$ cat config.mk
export PLATFORM = ihp-sg13g2
export DESIGN_NAME = gcm_ghash_engine
export DESIGN_NICKNAME = d
export VERILOG_FILES = /design/src/rtl/gcm_ghash_engine.sv
export SDC_FILE = /design/constraint.sdc
export NUM_CORES = 2
export LEC_CHECK = 0
export BUFFER_PORTS_ARGS = -buffer_cell sg13g2_buf_2
export CAP_MARGIN = 20
export CORE_ASPECT_RATIO = 0.6
export CORE_UTILIZATION = 32
export DETAILED_ROUTE_END_ITERATION = 8
export GPL_TIMING_DRIVEN = 0
export HOLD_SLACK_MARGIN = 0.02
export PLACE_DENSITY = 0.56
export RECOVER_POWER = 25
export REMOVE_ABC_BUFFERS = 1
export SETUP_SLACK_MARGIN = 0.3
export SYNTH_ARGS = -nofsm -noshare
export SYNTH_HDL_FRONTEND = slang
export SYNTH_SLANG_ARGS = --single-unit
$ cat constraint.sdc
create_clock -name clk -period 1.2 [get_ports clk]
set_input_delay 0.06 -clock clk [delete_from_list [all_inputs] [get_ports clk]]
set_output_delay 0.06 -clock clk [all_outputs]
set_load 0.1 [all_outputs]
$ cat src/rtl/gcm_ghash_engine.sv
// Iterative GHASH/tag engine for AES-GCM: hashes AAD/ciphertext blocks with H, DIGIT_W bits per cycle.
// Optional tag comparator and i_ref_tag/o_tag_ok ports are built when GCM_TAG_VERIFY_EN is defined.
module gcm_ghash_engine #(
    parameter int DIGIT_W = 8,
    parameter int TAG_W   = 128
) (
    input  logic             clk,
    input  logic             i_rst_n,
    input  logic             i_start,
    input  logic [0:127]     i_h,
    input  logic [0:127]     i_encrypted_j0,
    input  logic [0:63]      i_aad_len_bits,
    input  logic [0:63]      i_ct_len_bits,
    // Block handshake: a block transfers on a rising edge where i_blk_valid and o_blk_ready
    // are both high; o_blk_ready is high only in WAIT and never depends on i_blk_valid.
    input  logic             i_blk_valid,
    output logic             o_blk_ready,
    input  logic [0:127]     i_blk,
    input  logic [4:0]       i_blk_bytes,
    input  logic             i_blk_is_aad,
    input  logic             i_blk_last,
`ifdef GCM_TAG_VERIFY_EN
    input  logic [0:TAG_W-1] i_ref_tag,
    output logic             o_tag_ok,
`endif
    output logic             o_busy,
    output logic [0:TAG_W-1] o_tag,
    output logic             o_tag_valid,
    output logic             o_seq_err,
    output logic [2:0]       o_dbg_state
);

    localparam int N     = 128 / DIGIT_W;
    localparam int CNT_W = (N > 1) ? $clog2(N) : 1;
    localparam logic [0:127] R_POLY = 128'he1000000000000000000000000000000;

    typedef enum logic [2:0] {
        S_IDLE  = 3'd0,
        S_WAIT  = 3'd1,
        S_MUL   = 3'd2,
        S_LEN   = 3'd3,
        S_FINAL = 3'd4,
        S_DONE  = 3'd5
    } state_t;

    state_t             state_q, state_d;
    logic [0:127]       h_q, h_d;
    logic [0:127]       ej0_q, ej0_d;
    logic [0:63]        aad_len_q, aad_len_d;
    logic [0:63]        ct_len_q, ct_len_d;
    logic [0:127]       y_q, y_d;
    logic [0:127]       z_q, z_d;
    logic [0:127]       v_q, v_d;
    logic [0:127]       x_q, x_d;
    logic [CNT_W-1:0]   cnt_q, cnt_d;
    logic               last_q, last_d;
    logic               len_done_q, len_done_d;
    logic               ct_seen_q, ct_seen_d;
    logic [0:TAG_W-1]   tag_q, tag_d;
    logic               tag_valid_q, tag_valid_d;
    logic               seq_err_q, seq_err_d;
`ifdef GCM_TAG_VERIFY_EN
    logic [0:TAG_W-1]   ref_tag_q, ref_tag_d;
    logic               tag_ok_q, tag_ok_d;
`endif

    logic [0:127]       z_step, v_step;
    logic [0:127]       blk_masked;
    logic [0:127]       y_fin;
    logic [4:0]         blk_n;
    logic               cnt_last;

    // One digit of the right-shift multiply: X is consumed MSB-first from the head of x_q.
    always_comb begin
        z_step = z_q;
        v_step = v_q;
        for (int j = 0; j < DIGIT_W; j++) begin
            if (x_q[j]) begin
                z_step = z_step ^ v_step;
            end
            if (v_step[127]) begin
                v_step = (v_step >> 1) ^ R_POLY;
            end else begin
                v_step = v_step >> 1;
            end
        end
    end

    always_comb begin
        blk_n = ((i_blk_bytes == 5'd0) || (i_blk_bytes > 5'd16)) ? 5'd16 : i_blk_bytes;
        blk_masked = i_blk;
        for (int b = 0; b < 16; b++) begin
            if (5'(b) >= blk_n) begin
                blk_masked[8*b +: 8] = 8'h00;
            end
        end
    end

    assign cnt_last = (cnt_q == CNT_W'(N - 1));
    assign y_fin    = y_q ^ ej0_q;

    always_comb begin
        state_d     = state_q;
        h_d         = h_q;
        ej0_d       = ej0_q;
        aad_len_d   = aad_len_q;
        ct_len_d    = ct_len_q;
        y_d         = y_q;
        z_d         = z_q;
        v_d         = v_q;
        x_d         = x_q;
        cnt_d       = cnt_q;
        last_d      = last_q;
        len_done_d  = len_done_q;
        ct_seen_d   = ct_seen_q;
        tag_d       = tag_q;
        tag_valid_d = tag_valid_q;
        seq_err_d   = seq_err_q;
`ifdef GCM_TAG_VERIFY_EN
        ref_tag_d   = ref_tag_q;
        tag_ok_d    = tag_ok_q;
`endif

        case (state_q)
            S_IDLE, S_DONE: begin
                if (i_start) begin
                    h_d         = i_h;
                    ej0_d       = i_encrypted_j0;
                    aad_len_d   = i_aad_len_bits;
                    ct_len_d    = i_ct_len_bits;
                    y_d         = '0;
                    last_d      = 1'b0;
                    len_done_d  = 1'b0;
                    ct_seen_d   = 1'b0;
                    tag_valid_d = 1'b0;
                    seq_err_d   = 1'b0;
`ifdef GCM_TAG_VERIFY_EN
                    ref_tag_d   = i_ref_tag;
                    tag_ok_d    = 1'b0;
`endif
                    if ((i_aad_len_bits == '0) && (i_ct_len_bits == '0)) begin
                        state_d = S_LEN;
                    end else begin
                        state_d = S_WAIT;
                    end
                end
            end
            S_WAIT: begin
                if (i_blk_valid) begin
                    x_d    = y_q ^ blk_masked;
                    z_d    = '0;
                    v_d    = h_q;
                    cnt_d  = '0;
                    last_d = i_blk_last;
                    if (i_blk_is_aad && ct_seen_q) begin
                        seq_err_d = 1'b1;
                    end
                    if (!i_blk_is_aad) begin
                        ct_seen_d = 1'b1;
                    end
                    state_d = S_MUL;
                end
            end
            S_MUL: begin
                z_d   = z_step;
                v_d   = v_step;
                x_d   = x_q << DIGIT_W;
                cnt_d = cnt_q + CNT_W'(1);
                if (cnt_last) begin
                    y_d   = z_step;
                    cnt_d = '0;
                    if (last_q) begin
                        last_d  = 1'b0;
                        state_d = S_LEN;
                    end else if (len_done_q) begin
                        state_d = S_FINAL;
                    end else begin
                        state_d = S_WAIT;
                    end
                end
            end
            S_LEN: begin
                x_d        = y_q ^ {aad_len_q, ct_len_q};
                z_d        = '0;
                v_d        = h_q;
                cnt_d      = '0;
                len_done_d = 1'b1;
                state_d    = S_MUL;
            end
            S_FINAL: begin
                tag_d       = y_fin[0:TAG_W-1];
                tag_valid_d = 1'b1;
`ifdef GCM_TAG_VERIFY_EN
                tag_ok_d    = (y_fin[0:TAG_W-1] == ref_tag_q);
`endif
                state_d     = S_DONE;
            end
            default: state_d = S_IDLE;
        endcase
    end

    always_ff @(posedge clk) begin
        if (!i_rst_n) begin
            state_q     <= S_IDLE;
            h_q         <= '0;
            ej0_q       <= '0;
            aad_len_q   <= '0;
            ct_len_q    <= '0;
            y_q         <= '0;
            z_q         <= '0;
            v_q         <= '0;
            x_q         <= '0;
            cnt_q       <= '0;
            last_q      <= 1'b0;
            len_done_q  <= 1'b0;
            ct_seen_q   <= 1'b0;
            tag_q       <= '0;
            tag_valid_q <= 1'b0;
            seq_err_q   <= 1'b0;
`ifdef GCM_TAG_VERIFY_EN
            ref_tag_q   <= '0;
            tag_ok_q    <= 1'b0;
`endif
        end else begin
            state_q     <= state_d;
            h_q         <= h_d;
            ej0_q       <= ej0_d;
            aad_len_q   <= aad_len_d;
            ct_len_q    <= ct_len_d;
            y_q         <= y_d;
            z_q         <= z_d;
            v_q         <= v_d;
            x_q         <= x_d;
            cnt_q       <= cnt_d;
            last_q      <= last_d;
            len_done_q  <= len_done_d;
            ct_seen_q   <= ct_seen_d;
            tag_q       <= tag_d;
            tag_valid_q <= tag_valid_d;
            seq_err_q   <= seq_err_d;
`ifdef GCM_TAG_VERIFY_EN
            ref_tag_q   <= ref_tag_d;
            tag_ok_q    <= tag_ok_d;
`endif
        end
    end

    assign o_blk_ready = (state_q == S_WAIT);
    assign o_busy      = (state_q != S_IDLE) && (state_q != S_DONE);
    assign o_tag       = tag_q;
    assign o_tag_valid = tag_valid_q;
    assign o_seq_err   = seq_err_q;
    assign o_dbg_state = state_q;
`ifdef GCM_TAG_VERIFY_EN
    assign o_tag_ok    = tag_ok_q;
`endif

endmodule

==> Word-level counts from Yosys, hierarchy flattened <==
Cells that the tools add are included.
{ "classes": {"add_sub_neg": 1, "mul": 0, "div": 0, "n_lt_le_gt_ge": 17, "n_eq_ne": 12, "shifts": 0, "muxes": 64, "n_bitwise": 19, "n_reduce_logical": 25} }
{ "ops": {"columns": ["operator", "n"], "rows": [
  ["$mux 128", 21],
  ["$xor 128x128->128", 11],
  ["$pmux 128 s3", 3],
  ["$pmux 128 s2", 1],
  ["$logic_not 64->1", 2],
  ["$mux 8", 16],
  ["$ge 4x5->1 const A", 8],
  ["$not 3->4", 8],
  ["$ge 3x5->1 const A", 4],
  ["$mux 3", 5],
  ["$pmux 3 s5", 1],
  ["$pmux 4 s3", 1],
  ["$reduce_and 4->1", 3],
  ["$ge 1x5->1 const A", 2],
  ["$ge 2x5->1 const A", 2],
  ["$reduce_bool 3->1", 3],
  ["$mux 4", 2],
  ["$ne 2x2->1 const B", 4],
  ["$pmux 1 s2", 4],
  ["$reduce_and 2->1", 4],
  ["$reduce_bool 2->1", 4],
  ["$mux 1", 7],
  ["$eq 3x2->1 const B", 2],
  ["$eq 3x3->1 const B", 2],
  ["other kinds (15)", 18]
]} }
{ "word_totals": {"register_bits": 1036, "latch_bits": 0, "ram_bits": 0, "mem_bits_ro": 0, "out_inout_bits": 135, "word_cells": 154, "memories": 0} }

==> Depth between registers and ports, before layout <==
{ "logic_depth": {"ltp_word": 18, "depth_mapped": 13} }

==> Least setup slack after synthesis <==
No wires, ideal clock.
{ "synth_timing": {"path_kind": "register to register", "start": "reg state_q[0], in the netlist o_dbg_state[0]", "end": "reg y_q[9] (netlist name)", "setup_time_ps": 129, "arrival_ps": 1899, "required_time_ps": 1071, "setup_slack_ps": -828, "stages_incl_launch_ff": 14, "period_less_slack_ps": 2028, "cell_sequence": "dfrbpq_1 > buf_4 > xnor2_1 > and2_1 > buf_2 > inv_1 > nor2_1 > buf_2 > nor2_1 > buf_4 > buf_8 > buf_8 > nand3_1 > o21ai_1"} }
{ "synth_between": {"elab_chain_len": 4, "elab_cells_between_ends": 9, "classes_between": "eq/ne (4); mux (1); reduce/logical (4)"} }
{ "synth_lines": {"columns": ["item", "line_no", "rtl"], "rows": [
  ["start: declaration", "46", "state_t state_q, state_d;"],
  ["start signal: assignment", "225", "state_q <= state_d;"],
  ["$eq 3x3->1 / $logic_not 3->1 (equally long branches)", "124", "case (state_q)"],
  ["$reduce_or 2->1", "124", null],
  ["$ne 2x2->1 (no source line) / $reduce_bool 2->1 (equally long branches)", null, null],
  ["$reduce_and 3->1 (no source line)", null, null],
  ["end signal: assignment", "230", "y_q <= y_d;"],
  ["end: declaration", "51", "logic [0:127] y_q, y_d;"]
]} }
Several ways; a longest one is shown, not always the timed one.
A chain may end at the register's enable or synchronous reset.

==> Worst setup path after layout <==
{ "layout_timing": {"start": "in i_ct_len_bits[38] (netlist name)", "end": "reg state_q[1], in the netlist o_dbg_state[1]"} }
{ "layout_between": {"elab_chain_len": 5} }
{ "layout_lines": {"columns": ["item", "line_no", "rtl"], "rows": [
  ["start: declaration", "13", "input logic [0:63] i_ct_len_bits,"],
  ["$logic_not 64->1", "141", "if ((i_aad_len_bits == '0) && (i_ct_len_bits == '0)) begin"],
  ["$logic_and 1x1->1", "141", null],
  ["$mux 2", "141", null],
  ["$mux 3", "126", "if (i_start) begin"],
  ["$pmux 3 s5", "124", null]
]} }
Every way passes these cells. The select of a mux whose other input is x is not followed.

==> Flow_metrics.wiki <==
{| class="wikitable"
! Metric !! Value
|-
| Depth of the most critical reg-to-reg path || 23
|-
| Die span in y || 490 um
|-
| Starting density of the core || 32.2%
|-
| Die Area || 0.389 sq mm
|-
| Maximum VDD drop || 100000 uV
|-
| Leak Pwr || 13.1 uW
|-
| Overall power of the completed layout || 138000 uW
|-
| Required time of the critical path || 1.45 ns
|-
| Nature of the critical path startpoint || primary input
|-
| HPWL after DPL || 291000 um
|-
| Number of detailed-routing iterations run before antenna repair || 7
|-
| All-layer global routing usage || 11.7%
|-
| Clock edge transition at the registers on the reported setup and hold paths || 0.03 ns
|-
| Largest net degree at the start of global routing || 9
|-
| Max-slew violation total from the final report || 0
|-
| Worst-case headroom to the max-slew limit || 56.5%
|-
| Final antenna-violating net count || 0
|-
| Number of setup violations in the final report || 1036
|-
| Yosys reg bits || 1036
|-
| CP max FO || 2
|-
| Post-Layout Inst Area || 0.150 sq mm
|-
| Total Wirelength || 368000 um
|-
| Number of max-fanout violations in the final report || 0
|-
| Total placed instance area || 0.125 sq mm
|-
| Most common cell on crit path || nor4_2
|-
| Max clock buf depth || 4
|-
| Wire length of the first global-routing pass || 516000 um
|-
| Arrival time at the worst endpoint || 2.74 ns
|-
| Width of the chip || 794 um
|-
| Syn Inst Count || 7214
|-
| Final estimated routing congestion in global placement || 0.490
|-
| Core region area || 0.344 sq mm
|-
| Detailed-route via count || 58.1k
|-
| Overflow left after global routing || 0
|-
| Path category of the worst min-delay check || in2reg
|-
| Final Hold Fails || 0
|-
| RSZ-0062 raised after global routing || yes
|-
| Master cell of the clock root buffer || buf_16
|-
| Total CTS buffers || 171
|-
| TritonCTS clock tree || done
|-
| Post-route minimum period || 2.49 ns
|-
| CP peak stage delay || 0.90 ns
|-
| Post-synthesis sequential area ratio || 45.9%
|-
| Max-capacitance violation count || 0
|-
| Violated checks || setup timing
|-
| CP Cell Sequence || buf_16, nor4_2, nand4_1, nor4_2, nand3_1, nor2b_1, nor3_1
|-
| Detailed-route wire length per cell || 36.9 um
|-
| H-tree lvl count || 5
|-
| Synthesized area per cell || 15.3 sq um
|-
| Worst Max-Slew Pin Slew || 1.09 ns
|-
| Final worst path period share || 208%
|-
| Final instance count without filler cells || 9991
|-
| Number of buffers inserted by port buffering || 657
|-
| Num tapcells || 0
|-
| Clock sink count || 1036
|-
| Hold depth || 4
|-
| Cell count after placement || 9150
|-
| Highest clock rate || 401 MHz
|-
| Final worst setup slack || -1.29 ns
|-
| Worst setup skew after layout || 0.0161 ns
|-
| Worst slack after detailed placement || -3.63 ns
|-
| First-iteration detailed-routing DRC count || 3366
|-
| Critical Path End Type || flop
|-
| Netlist Area Pre-Place || 0.111 sq mm
|-
| Critical path class || in2reg
|-
| Worst-Skew Late Latency || 0.40 ns
|-
| Cell area power density || 917 mW/mm^2
|-
| Number of vias per cell after detailed routing || 5.82
|-
| Post-layout nets || 10.5k
|-
| Library cell contributing the largest single delay on the critical path || nand4_1
|-
| Number of library cell types mapped by synthesis || 32
|-
| Synthesis warning total || 1
|-
| Fill cell count || 20.7k
|-
| Vias in the first global route || 59.4k
|-
| Row Count || 120
|-
| Synth-to-Final Area Change || 35.9%
|-
| I/O Pins || 658
|-
| Layout cell share with drive strength beyond 1 || 14.0%
|-
| Drt drc || 0
|-
| Outcome || finished with violations
|-
| Number of antenna violations at the first check in global routing || 19
|}
-- metal layers --
metal / GRT usage (%) / routed length, um / up-vias
Metal5: 0.0318 / 572 / -
Metal3: 20.2 / 172000 / 1823
Metal1: - / - / 29000
Metal4: 0.311 / 14200 / 48
Metal2: 26.7 / 181000 / 27300
-- cell usage in the layout (no fill, tap or decap), types with 6 or more instances in the layout --
cell type,synthesis,routed
buf_1,409,672
nand4_1,9,9
buf_8,27,166
and2_1,9,6
buf_16,6,296
nor4_1,35,32
nor2b_1,26,23
tiehi,1,1036
nor2_1,401,394
nor2_2,1,8
xnor2_1,1015,1015
dfrbpq_2,0,12
nand3b_1,8,8
nand2_2,1,57
nand2b_1,13,13
o21ai_1,165,165
nor3_1,8,6
inv_1,12,9
mux2_1,10,10
a21oi_2,0,42
buf_4,36,67
dfrbpq_1,1036,1024
a22oi_1,612,612
nand3_1,36,36
a21oi_1,655,613
nand2_1,2169,2113
xor2_1,289,289
dlygate4sd3_1,0,499
buf_2,216,733
-- through the flow --
stage | utilization [%] | setup TNS (ns) | hold slack, ns
finish | 43.7 | -569.88 | 0.111
detailed placement | 36.2 | -1855.93 | 0.236
global placement | 34.2 | - | 0.232
floorplan | - | - | 0.147
global route | 43.7 | -716.28 | 0.0723
CTS | 42.2 | -693.32 | 0.0227
-- path summary, 6_finish.rpt --
kind | slack, ns | end | startpoint
setup / recovery | -1.29 | o_dbg_state[1] | i_ct_len_bits[38]
hold / removal | 0.11 | x_q[64] | i_blk[64]
setup reg to reg | -0.99 | y_q[5] | o_dbg_state[1]
hold reg to reg | 0.29 | v_q[68] | h_q[68]
-- worst max-delay path: cells and delay by family --
| kind | cells | cell delay [ns] |
|---|---|---|
| simple gates | 6 | 2.60 |
| buf+inv | 1 | 0.06 |
-- what timing repair did --
| action | CTS | global route |
|---|---|---|
| gates resized for setup | 604 | 606 |
| hold buffers | 499 | 0 |
| setup buffers | 69 | 93 |
| endpoints found under the setup margin | 1171 | 1171 |
| endpoints found under the hold margin | 501 | 0 |
| pin swaps | 51 | 62 |
-- registers in the layout, summed over array words and instances, names as in the netlist, 64 cells and up --
| register | cells |
|---|---|
| ej0_q | 128 |
| z_q | 128 |
| aad_len_q | 64 |
| y_q | 128 |
| v_q | 128 |
| o_tag | 128 |
| x_q | 128 |
| ct_len_q | 64 |
| h_q | 128 |
-- Yosys cell counts --
| cell | instances | area, sq um |
|---|---|---|
| nand4_1 | 9 | 98.0 |
| a221oi_1 | 2 | 29.0 |
| nor2_1 | 401 | 2910 |
| nor3_1 | 8 | 72.6 |
| nand2_1 | 2169 | 15700 |
| nor2b_1 | 26 | 236 |
| nor4_2 | 1 | 21.8 |
| a21oi_1 | 655 | 5940 |
| or2_1 | 2 | 18.1 |
| nand3b_1 | 8 | 102 |
| and3_1 | 2 | 25.4 |
| buf_1 | 409 | 2970 |
| buf_2 | 216 | 1960 |
| a22oi_1 | 612 | 6640 |
| xnor2_1 | 1015 | 14700 |
| nand2b_1 | 13 | 118 |
| nor2_2 | 1 | 10.9 |
| buf_8 | 27 | 637 |
| a21o_1 | 1 | 12.7 |
| dfrbpq_1 | 1036 | 50800 |
| xor2_1 | 289 | 4190 |
| mux2_1 | 10 | 181 |
| o21ai_1 | 165 | 1500 |
| nand2_2 | 1 | 10.9 |
| inv_1 | 12 | 65.3 |
| and2_1 | 9 | 81.6 |
| tiehi | 1 | 7.26 |
| buf_16 | 6 | 272 |
| nand3_1 | 36 | 327 |
| nor4_1 | 35 | 381 |
| buf_4 | 36 | 523 |
| or3_1 | 1 | 12.7 |
-- report_power, final --
group	internal, uW	switching, uW
Combinational	19400	28100
Clock	21500	11900
Sequential	54400	2530
-- cell families after synthesis --
family                    count (synthesis)  synth area share [%]
AOI/OAI and AO/OA                      1435                  12.8
xor gates and xnor gates               1304                  17.1
buffers and inverters                   706                  5.81
DFF                                    1036                  45.9
muxes                                    10                 0.164
other                                     1               0.00656
and+or+nand+nor                        2722                  18.2
-- area by class of cell --
class                      instances  area, sq um  share of cell area, %
multi-input combinational       5471        53900                   35.9
inverter                          12         85.3                 0.0567
sequential                      1036        50800                   33.8
clock inverter                     1         10.9                0.00724
antenna                            2         10.9                0.00724
tie                             1036         7520                   5.00
clock buffer                     177         8030                   5.34
timing repair buffer            2256        30000                   19.9
Note: power is estimated with default switching activity, not from simulation.
